**src/rtl/xor_pkg.sv**
```systemverilog
// xor_pkg: shared types and helpers for the XOR engine stream driver
package xor_pkg;

    localparam int WORD_W = 32;

    typedef enum logic [2:0] {
        ST_IDLE,
        ST_ISSUE,
        ST_WAIT,
        ST_GAP,
        ST_ERR
    } state_t;

    // Rotate left by r; the upper half of the doubled word is the rotated value
    function automatic logic [WORD_W-1:0] rotl32(input logic [WORD_W-1:0] x, input logic [4:0] r);
        logic [2*WORD_W-1:0] d;
        d = {x, x} << r;
        return d[2*WORD_W-1:WORD_W];
    endfunction

endpackage

```
**src/rtl/xor_result_fifo.sv**
```systemverilog
// xor_result_fifo: small register FIFO holding ciphertext words with their last flags
module xor_result_fifo #(
    parameter int DEPTH = 4,
    parameter int W     = 33
) (
    input  logic                     clk,
    input  logic                     rst,
    input  logic                     push,
    input  logic                     pop,
    input  logic [W-1:0]             din,
    output logic [W-1:0]             dout,
    output logic                     full,
    output logic                     empty,
    output logic [$clog2(DEPTH):0]   count
);

    localparam int AW = $clog2(DEPTH);
    localparam int CW = AW + 1;

    logic [W-1:0]  mem [DEPTH];
    logic [AW-1:0] wr_ptr, rd_ptr;
    logic          do_push, do_pop;

    // A pop frees the slot the same cycle, so a push into a full FIFO is legal alongside it
    assign do_pop  = pop && !empty;
    assign do_push = push && (!full || do_pop);
    assign full    = count == CW'(DEPTH);
    assign empty   = count == '0;
    assign dout    = mem[rd_ptr];

    // Storage, pointers and occupancy; storage is cleared so the head reads zero after reset
    always_ff @(posedge clk) begin
        if (rst) begin
            wr_ptr <= '0;
            rd_ptr <= '0;
            count  <= '0;
            for (int i = 0; i < DEPTH; i++) mem[i] <= '0;
        end else begin
            if (do_push) begin
                mem[wr_ptr] <= din;
                wr_ptr      <= wr_ptr + 1'b1;
            end
            if (do_pop) rd_ptr <= rd_ptr + 1'b1;
            count <= count + CW'(do_push) - CW'(do_pop);
        end
    end

endmodule

```
**src/rtl/xor_stream_driver.sv**
```systemverilog
// xor_stream_driver: valid/ready front-end that feeds the XOR engine one word at a time and queues its results
module xor_stream_driver
    import xor_pkg::*;
#(
    parameter int DEPTH   = 4,
    parameter int ROT     = 1,
    parameter int TIMEOUT = 8
) (
    input  logic              clk,
    input  logic              rst,
    input  logic              key_load,
    input  logic [WORD_W-1:0] key_seed,
    input  logic              in_valid,
    output logic              in_ready,
    input  logic [WORD_W-1:0] in_data,
    input  logic              in_last,
    output logic              enc_start,
    output logic [WORD_W-1:0] enc_data,
    output logic [WORD_W-1:0] enc_key,
    input  logic              enc_done,
    input  logic [WORD_W-1:0] enc_result,
    output logic              out_valid,
    input  logic              out_ready,
    output logic [WORD_W-1:0] out_data,
    output logic              out_last,
    output logic              busy,
    output logic              err
);

    localparam int CW = $clog2(TIMEOUT + 1);
    // cnt is 0 in the first WAIT cycle (one cycle after start), so this value marks TIMEOUT-1 cycles since start
    localparam logic [CW-1:0] TMO_LAST = CW'(TIMEOUT - 2);

    state_t                  state, state_nxt;
    logic [CW-1:0]           cnt;
    logic [WORD_W-1:0]       key_q, seed_q;
    logic                    last_q;
    logic                    take, done_ok, timeout;
    logic                    fifo_full, fifo_empty, pop;
    logic [$clog2(DEPTH):0]  fifo_count;

    assign take    = in_valid && in_ready;
    assign done_ok = (state == ST_WAIT) && enc_done;
    assign timeout = (state == ST_WAIT) && !enc_done && (cnt == TMO_LAST);
    assign pop     = out_valid && out_ready;

    // State register
    always_ff @(posedge clk) begin
        if (rst) state <= ST_IDLE;
        else     state <= state_nxt;
    end

    // Next-state: one word in flight, a fixed gap after each result, ERR is terminal
    always_comb begin
        state_nxt = state;
        case (state)
            ST_IDLE:  state_nxt = take ? ST_ISSUE : ST_IDLE;
            ST_ISSUE: state_nxt = ST_WAIT;
            ST_WAIT:  state_nxt = done_ok ? ST_GAP : timeout ? ST_ERR : ST_WAIT;
            ST_GAP:   state_nxt = ST_IDLE;
            default:  state_nxt = ST_ERR;
        endcase
    end

    // Outputs decoded from state; in_ready is held low while reset is asserted
    always_comb begin
        in_ready  = !rst && (state == ST_IDLE) && !fifo_full;
        enc_start = state == ST_ISSUE;
        busy      = (state != ST_IDLE) || (fifo_count != '0);
        out_valid = !fifo_empty;
    end

    // Word latch toward the engine, timeout counter and sticky error
    always_ff @(posedge clk) begin
        if (rst) begin
            enc_data <= '0;
            enc_key  <= '0;
            last_q   <= 1'b0;
            cnt      <= '0;
            err      <= 1'b0;
        end else begin
            if (take) begin
                enc_data <= in_data;
                enc_key  <= key_q;
                last_q   <= in_last;
            end
            cnt <= (state == ST_ISSUE) ? '0 : (state == ST_WAIT) ? cnt + 1'b1 : cnt;
            if (timeout) err <= 1'b1;
        end
    end

    // Rolling key: load when idle, rotate after each result, restart from the seed after a packet end
    always_ff @(posedge clk) begin
        if (rst) begin
            key_q  <= '0;
            seed_q <= '0;
        end else if (key_load && !busy) begin
            key_q  <= key_seed;
            seed_q <= key_seed;
        end else if (done_ok) begin
            key_q <= last_q ? seed_q : rotl32(key_q, 5'(ROT));
        end
    end

    xor_result_fifo #(
        .DEPTH (DEPTH),
        .W     (WORD_W + 1)
    ) u_fifo (
        .clk   (clk),
        .rst   (rst),
        .push  (done_ok),
        .pop   (pop),
        .din   ({enc_result, last_q}),
        .dout  ({out_data, out_last}),
        .full  (fifo_full),
        .empty (fifo_empty),
        .count (fifo_count)
    );

endmodule

```
**config.mk**
```make
export PLATFORM = ihp-sg13g2
export DESIGN_NAME = xor_stream_driver
export DESIGN_NICKNAME = d
export VERILOG_FILES = /design/src/rtl/xor_pkg.sv /design/src/rtl/xor_result_fifo.sv /design/src/rtl/xor_stream_driver.sv
export SDC_FILE = /design/constraint.sdc
export NUM_CORES = 1
export LEC_CHECK = 0
export BUFFER_PORTS_ARGS = -buffer_cell sg13g2_buf_1
export CAP_MARGIN = 10
export CORE_MARGIN = 20
export CORE_UTILIZATION = 45
export CTS_CLUSTER_SIZE = 5
export DETAILED_ROUTE_END_ITERATION = 10
export MAX_ROUTING_LAYER = Metal4
export PLACE_DENSITY = 0.63
export SETUP_SLACK_MARGIN = 0.15
export SLEW_MARGIN = 20
export SYNTH_ARGS = -nofsm -noshare
export SYNTH_HDL_FRONTEND = slang
export SYNTH_HIERARCHICAL = 1
export SYNTH_SLANG_ARGS = --single-unit
```
**constraint.sdc**
```tcl
create_clock -name clk -period 1.9 [get_ports clk]
set_input_delay 0.19 -clock clk [delete_from_list [all_inputs] [get_ports clk]]
set_output_delay 0.19 -clock clk [all_outputs]
set_load 0.01 [all_outputs]
```
==> flow_summary.ini, run 1 <==
[clock_tree]
clock-sinks = 278
cts_tree = built
root_buffer = buf_8
htree_levels = 3
clock_latency_ps = 330
clk_pin_slew_ps = 20
cts_max_path_buffers = 3
cts_made_buffers = 65

[final_layout]
layout-drive-gt1-share = 0.05405
stdcell_area_sq_mm = 0.03191
insertedDiodeCount = 0
nets = 2139
area.growth.synth_to_final_pct = 23.76
fill_cells = 2973

[synth]
syn_area_per_cell_sq_um = 18.31
synth_comb_area_leader = simple AND/OR/NAND/NOR gates
yosys.area_share.simple = 0.1891
yosysWarnings = 4
synth_compound_area_frac = 0.1003
synthDistinctLibCells = 38
postSynthCellCount = 1408
yosysSeqAreaShare = 0.5282
synth_area_sq_mm = 0.02578
synth.area.mux_share = 0.09542
synthXorXnorAreaFrac = 0.003941
ys_seq_elements = 278

[route]
totalWireLength_um = 49920
wl_metal2_um = 27000
avgViaCountPerCell = 5.333
vias = 10852
wl_per_cell_um = 24.53
drc_errors = 0
metal4WireLength_um = 793
firstDrtPassIters = 4
metal3_length_um = 22120
postRouteAntennaNets = 0
drt_iter0_drc = 464

[grt]
overflow = 0
grt_pass1_vias = 11437
grt_max_degree = 9
grt_util_all_layers = 0.1151
antenna_found_initial = 0
grt_pass1_wl_um = 77390

[min_path]
hp-class = in2reg
worstHoldStart = in_data[25]

[timing]
hold_violations = 0
holdWs_ps = 28.25
setup_viol = 0
finalCritPeriodShare = 0.8444
finalCriticalPeriod_ps = 1604
worstMarginPinSlew_ps = 272.6
drv_fanout = 0
grt_setup_unrepaired = no
slew_viol_final = 0
relSlewSlack = 0.8913
max_freq_mhz = 623.3
clock_skew_ps = 11.21
fin_setup_tns_ps = 0

[job]
cap_violations = 0

[setup_path]
r2r_start = state[2]$_SDFF_PP0_
end_kind = register
critPathLaunch = state[2]$_SDFF_PP0_
worstSetupPathType = reg2reg
cp.required_ps = 2090
worstSetupStartpointType = register
critPathArrivalTime_ps = 1800
path_max_fanout = 8

[floorplan]
rows = 62
io_pins = 205
core_area_sq_mm = 0.05602
tapCellCount = 0
die_h_um = 279.4
initial_core_util = 0.4603
dieArea_sq_mm = 0.07805
fp.dieW_um = 279.4

[pwr]
ir_drop_uv = 7625
powerDensity_mw_per_mm2 = 491.4
power.leakage_nw = 1690

[placement]
hpwlAfterDp_um = 38520
place.port_buffers = 204
post_dp_cell_area_sq_mm = 0.02877
routabilityCongestion = 0.6100

[run_status]
outcome = finished clean
metrics by stage:
stage          cells  setup slack [ps]  total power, W    util
2_1_floorplan   1684             453.1        0.008924       -
3_3_place_gp    1946             337.7        0.009121  0.5136
3_5_place_dp    1946             299.4        0.009133  0.5136
4_1_cts         2033             217.9         0.01575  0.5690
5_1_grt         2035             153.6         0.01610  0.5696
6_report        2035             295.7         0.01568  0.5696
final cells by class:
cell class / count / area [sq um] / area share
clock buffers: 65 / 2752 / 0.08626
clock inverters: 1 / 7.258 / 0.0002274
inverters: 38 / 208.7 / 0.006539
multi-input cells: 971 / 10020 / 0.3142
flip-flops and latches: 278 / 13620 / 0.4268
tie cells: 278 / 2018 / 0.06323
repair buffers: 404 / 3279 / 0.1027
worst max-delay path, cell delays in order, from the launching register on:
cell	delay (ps)
dfrbpq_1	220
inv_2	80
and4_1	260
buf_1	190
buf_2	180
buf_1	240
mux2_1	210
o21ai_1	80
power by group:
part           internal, W  switching [W]
clock network      0.00459        0.00198
registers          0.00820      0.0000802
logic             0.000350       0.000473
sequential cells by signal, indices dropped and copies added (netlist names), named ones only:
register / cells
u_fifo/wr_ptr: 2
u_fifo/rd_ptr: 2
err: 1
key_q: 32
state: 3
seed_q: 32
cnt: 4
enc_key: 32
u_fifo/count: 3
u_fifo/mem: 132
enc_data: 32
last_q: 1
layout by cell type (no fill, tap or decap), drive strengths merged, types with 34 or more instances in the layout:
cell type,count
nor2b,103
o21ai,102
tiehi,278
a21oi,173
nand3b,34
buf,446
mux2,66
dfrbpq,278
nand2b,71
nand2,332
inv,39
routing by layer:
| layer | vias to the layer above | part of all wire | global-route usage |
|---|---|---|---|
| Metal2 | 4814 | 0.54 | 0.2080 |
| Metal5 | - | 0 | - |
| Metal3 | 109 | 0.44 | 0.1324 |
| Metal4 | 0 | 0.016 | 0.0004421 |
| Metal1 | 5929 | - | - |
what timing repair did:
action,in CTS,in global routing
setup buffers,0,0
endpoints found under the setup margin,0,12
hold endpoints to repair,21,2
hold buffers,21,2
gates resized for setup,0,2
cell families (layout without fill, tap and decap cells):
logic type | count (synthesis) | after routing
AND/OR/NAND/NOR | 584 | 584
AO/OA/AOI/OAI | 281 | 281
flip-flops | 278 | 278
buffers and inverters | 157 | 508
multiplexers | 99 | 99
XOR/XNOR | 7 | 7
other | 2 | 278
worst paths after layout:
kind                            slack, ps  depth (start not counted)                   endpoint
worst max register to register        300                          7     key_q[17]$_SDFFE_PP0P_
worst min-delay path                   30                          3  enc_data[25]$_SDFFE_PP0P_
worst max-delay path                  300                          7     key_q[17]$_SDFFE_PP0P_
worst min register to register        290                          2   enc_key[15]$_SDFFE_PP0P_
synth_stat cells:
library cell,instances,share of area
nand4_1,3,0.0013
buf_16,8,0.014
inv_1,37,0.0078
buf_2,17,0.0060
or3_1,2,0.00099
tiehi,2,0.00056
nor2b_1,103,0.036
nand2b_2,2,0.0011
or4_1,2,0.0011
nor4_2,2,0.0017
nand2_1,332,0.093
nor3_2,1,0.00063
xnor2_1,1,0.00056
buf_8,40,0.037
o21ai_1,102,0.036
nand3b_1,34,0.017
nor3_1,4,0.0014
a21oi_2,3,0.0017
mux2_1,63,0.044
a21o_1,5,0.0025
buf_1,45,0.013
dfrbpq_1,278,0.53
nand3_1,5,0.0018
mux4_1,33,0.049
mux2_2,3,0.0023
nand2b_1,69,0.024
and2_1,3,0.0011
inv_2,1,0.00028
a22oi_1,1,0.00042
or2_1,4,0.0014
xor2_1,6,0.0034
and4_2,1,0.00063
and4_1,1,0.00056
buf_4,9,0.0051
nor2_2,1,0.00042
a21oi_1,170,0.060
nor2_1,14,0.0039
nor4_1,1,0.00042
No activity file was read; power rests on OpenSTA's default activity.
==> inputs of run 2 (changes only) <==
==> constraint.sdc (replaced) <==
create_clock -name clk -period 1.6 [get_ports clk]
set_input_delay 0.16 -clock clk [delete_from_list [all_inputs] [get_ports clk]]
set_output_delay 0.16 -clock clk [all_outputs]
set_load 0.01 [all_outputs]
==> flow_summary.ini, run 2 (synthesis results as in run 1) <==
[pwr]
powerDensity_mw_per_mm2 = 574.4
ir_drop_uv = 9594
power.leakage_nw = 1656

[timing]
grt_setup_unrepaired = yes
finalCriticalPeriod_ps = 1377
finalCritPeriodShare = 0.8607
drv_fanout = 0
clock_skew_ps = 6.263
fin_setup_tns_ps = 0
worstMarginPinSlew_ps = 265.2
relSlewSlack = 0.8942
setup_viol = 0
slew_viol_final = 0
max_freq_mhz = 726.2
hold_violations = 0
timing.final.ws_setup_ps = 222.9

[grt]
grt_max_degree = 9
overflow = 0
grt-busiest-layer = Metal2
grt_use_metal2 = 0.2115
grt_pass1_vias = 11842
grt_pass1_wl_um = 80040
grt_util_all_layers = 0.1179
antenna_found_initial = 0
grtUsagemetal4 = 0.001326
metal3_usage = 0.1360

[setup_path]
worstPathCellList = buf_4 > mux4_1 > buf_1
r2r-end = key_q[17]$_SDFFE_PP0P_
crit_slowest_cell = dfrbpq_2
worst-r2r-setup-slack_ps = 230
worstSetupPathType = reg2out
r2r_cells = 7
cp.required_ps = 1440
critPathArrivalTime_ps = 1220
r2r_start = state[0]$_SDFF_PP0_
slowest_delay_ps = 290
worstSetupStartpointType = register
end_kind = output pin
path_max_fanout = 8

[route]
drt_iter0_drc = 438
firstDrtPassIters = 4
avgViaCountPerCell = 5.360
wl_per_cell_um = 24.65
postRouteAntennaNets = 0
totalWireLength_um = 51110
vias = 11112
drc_errors = 0

[min_path]
min_to = seed_q[23]$_SDFFE_PP0P_
hold-path-cell-count = 3
worstHoldStart = key_seed[23]
hp-class = in2reg

[final_layout]
area.growth.synth_to_final_pct = 26.29
final_cell_mix = buf_1, nand2_1, tiehi, dfrbpq_1, a21oi_1
utilization = 0.5813
layout-drive-gt1-share = 0.07718
final_common_cell = buf_1
top_register = u_fifo/mem
nets = 2177
insertedDiodeCount = 0
largest_reg_flops = 132

[clock_tree]
cts_made_buffers = 65
htree_levels = 3
clk_pin_slew_ps = 20
clock_latency_ps = 330
root_buffer = buf_8
cts_tree = built
cts_max_path_buffers = 3
clock-sinks = 278

[floorplan]
fp.dieW_um = 279.4
dieArea_sq_mm = 0.07805
tapCellCount = 0
die_h_um = 279.4
rows = 62
core_area_sq_mm = 0.05602
initial_core_util = 0.4603
io_pins = 205

[placement]
place.port_buffers = 204
routabilityCongestion = 0.6119
post-place-ws_ps = 54.60
hpwlAfterDp_um = 39110

[job]
cap_violations = 0

[run_status]
outcome = finished clean
[run 2: changes by cell type in the layout (fill, tap and decap cells not counted), sizes merged]
| cell | delta |
|---|---|
| buf | +21 |
| dlygate4sd3 | +17 |
[run 2: final cells by class]
class                   instances  area [sq um]
clock buffers                  65          2752
clock inverters                 1         7.258
fillers                      2994         23460
tie cells                     278          2018
repair buffers                442          3905
flip-flops and latches        278         13620
inverters                      38         210.5
multi-input cells             971         10050
[run 2: repair_timing]
item	CTS	global route
hold endpoints to repair	43	1
hold buffers	39	1
setup buffers	3	12
resized for setup	10	34
setup endpoints to repair	95	199
pin swaps	1	3
[run 2: routing by layer]
metal,share of wire,vias up,routed length (um)
Metal4,0.018,0,921
Metal5,0,-,0
Metal3,0.44,116,22580
Metal1,-,5995,-
Metal2,0.54,5001,27600
[run 2: stage by stage]
| step | instances | power [W] | hold slack, ps | cell area [sq um] |
|---|---|---|---|---|
| finish | 2073 | 0.01870 | 25.02 | 32560 |
| global route | 2073 | 0.01921 | 3.702 | 32560 |
| CTS | 2060 | 0.01876 | 0.3751 | 32350 |
| detailed placement | 1952 | 0.01086 | 287.3 | 28890 |
| global placement | 1951 | 0.01085 | 285.1 | 28880 |
| floorplan | 1684 | 0.01060 | 255.6 | 27790 |
[run 2: worst max-delay path: cells and delay by family (launching register included)]
family   cells  cell delay [ps]
flops        1              290
mux          1              270
buf+inv      2              330
[run 2: how the worst max path moves through the flow]
stage                                       endpoint  slack [ps]
after detailed placement      key_q[17]$_SDFFE_PP0P_          50
after CTS                     key_q[10]$_SDFFE_PP0P_         160
final                                    out_data[1]         220
after global placement         key_q[4]$_SDFFE_PP0P_         120
after global routing                     out_data[6]         130
after floorplan           u_fifo/mem[3][0]$_DFFE_PP_         150
[run 2: power breakdown]
group          internal (W)  switching, W
logic              0.000464      0.000579
clock network       0.00545       0.00237
registers           0.00974     0.0000961
==> inputs of run 3 (changes only) <==
==> constraint.sdc (replaced) <==
create_clock -name clk -period 1.6 [get_ports clk]
set_input_delay 0.16 -clock clk [delete_from_list [all_inputs] [get_ports clk]]
set_output_delay 0.16 -clock clk [all_outputs]
set_load 0.1 [all_outputs]
==> flow_summary.ini, run 3 (synthesis results as in run 1) <==
[run_status]
outcome = finished clean

[timing]
slew_viol_final = 0
hold_violations = 0
grt_setup_unrepaired = yes
fin_setup_tns_ps = 0
holdWs_ps = 30.71
drv_fanout = 0
finalCriticalPeriod_ps = 1385
setup_viol = 0
clock_skew_ps = 6.118
finalCritPeriodShare = 0.8656
max_freq_mhz = 722.0
relSlewSlack = 0.8216
timing.final.ws_setup_ps = 215.0
worstMarginPinSlew_ps = 447.2

[setup_path]
critPathLaunch = state[0]$_SDFF_PP0_
cp.required_ps = 1800
critPathArrivalTime_ps = 1580
worstSetupStartpointType = register
worstSetupPathType = reg2reg
r2r_start = state[0]$_SDFF_PP0_
end_kind = register
path_max_fanout = 7

[final_layout]
fin_cells = 2089
final_common_cell = nand2_1
insertedDiodeCount = 0
layout-drive-gt1-share = 0.09047
largest_reg_flops = 132
area.growth.synth_to_final_pct = 28.88
top_register = u_fifo/mem
nets = 2193
final_cell_mix = nand2_1, buf_1, tiehi, dfrbpq_1, a21oi_1

[min_path]
hp-class = in2reg
worstHoldStart = key_seed[23]

[route]
drt_iter0_drc = 411
avgViaCountPerCell = 5.398
totalWireLength_um = 52210
vias = 11277
wl_per_cell_um = 24.99
postRouteAntennaNets = 0
firstDrtPassIters = 5
drc_errors = 0

[placement]
place.port_buffers = 204
hpwlAfterDp_um = 39420
routabilityCongestion = 0.6141
post-place-ws_ps = 87.95
dpl.cell_count = 1968

[clock_tree]
cts_tree = built
htree_levels = 3
root_buffer = buf_8
clock_latency_ps = 330
clock-sinks = 278
clk_pin_slew_ps = 20
cts_made_buffers = 65
cts_max_path_buffers = 3

[grt]
grt_pass1_wl_um = 80520
antenna_found_initial = 0
grt_util_all_layers = 0.1202
grt_pass1_vias = 11909
overflow = 0
grt_max_degree = 9

[pwr]
ir_drop_uv = 26420
power.leakage_nw = 1634
powerDensity_mw_per_mm2 = 576.4
power_w = 0.01915

[floorplan]
initial_core_util = 0.4603
rows = 62
core_area_sq_mm = 0.05602
io_pins = 205
fp.dieW_um = 279.4
dieArea_sq_mm = 0.07805
die_h_um = 279.4
tapCellCount = 0

[job]
cap_violations = 0
## run 3: final cells by class
cell class              count  area, sq um
clock buffers              65         2752
flip-flops and latches    278        13620
fillers                  2943        22790
tie cells                 278         2018
inverters                  38        210.5
multi-input cells         971        10060
repair buffers            458         4563
clock inverters             1        7.258
## run 3: what timing repair did
| item | 4_1_cts | 5_1_grt |
|---|---|---|
| gates resized for setup | 11 | 38 |
| hold buffers | 43 | 0 |
| setup buffers | 4 | 8 |
| setup endpoints to repair | 108 | 214 |
| pin swaps | 2 | 4 |
| endpoints found under the hold margin | 48 | 0 |
## run 3: path summary, 6_finish.rpt
check | endpoint | slack [ps] | depth (start not counted)
min | key_q[23]$_SDFFE_PP0P_ | 30 | 3
max | u_fifo/count[1]$_SDFF_PP0_ | 210 | 8
max reg2reg | u_fifo/count[1]$_SDFF_PP0_ | 210 | 8
min reg2reg | enc_key[25]$_SDFFE_PP0P_ | 290 | 2
## run 3: power breakdown
| part | switching [W] | internal (W) | total, W |
|---|---|---|---|
| sequential | 0.0000982 | 0.00974 | 0.00984 |
| combinational | 0.000990 | 0.000500 | 0.00149 |
| clock | 0.00237 | 0.00545 | 0.00783 |
| total | 0.00346 | 0.0157 | 0.0192 |
## run 3: per-stage QoR
stage / util / instance area (sq um)
6_report: 0.5932 / 33230
5_1_grt: 0.5932 / 33230
4_1_cts: 0.5897 / 33030
3_5_place_dp: 0.5259 / 29460
3_3_place_gp: 0.5257 / 29450
2_1_floorplan: - / 27800
## run 3: critical path: stages (launching register included)
cell and delay [ps]:
dfrbpq_1 210, inv_2 60, and4_2 270, buf_2 120, buf_1 130, nor2b_2 170
nand2_1 100, a21o_1 130, a21oi_1 70
## run 3: layer usage
metal	global-route usage	part of all wire	vias to the layer above	routed length, um
Metal5	-	0	-	0
Metal4	0.0005526	0.020	0	1043
Metal3	0.1362	0.43	179	22620
Metal2	0.2198	0.55	5070	28550
Metal1	-	-	6028	-
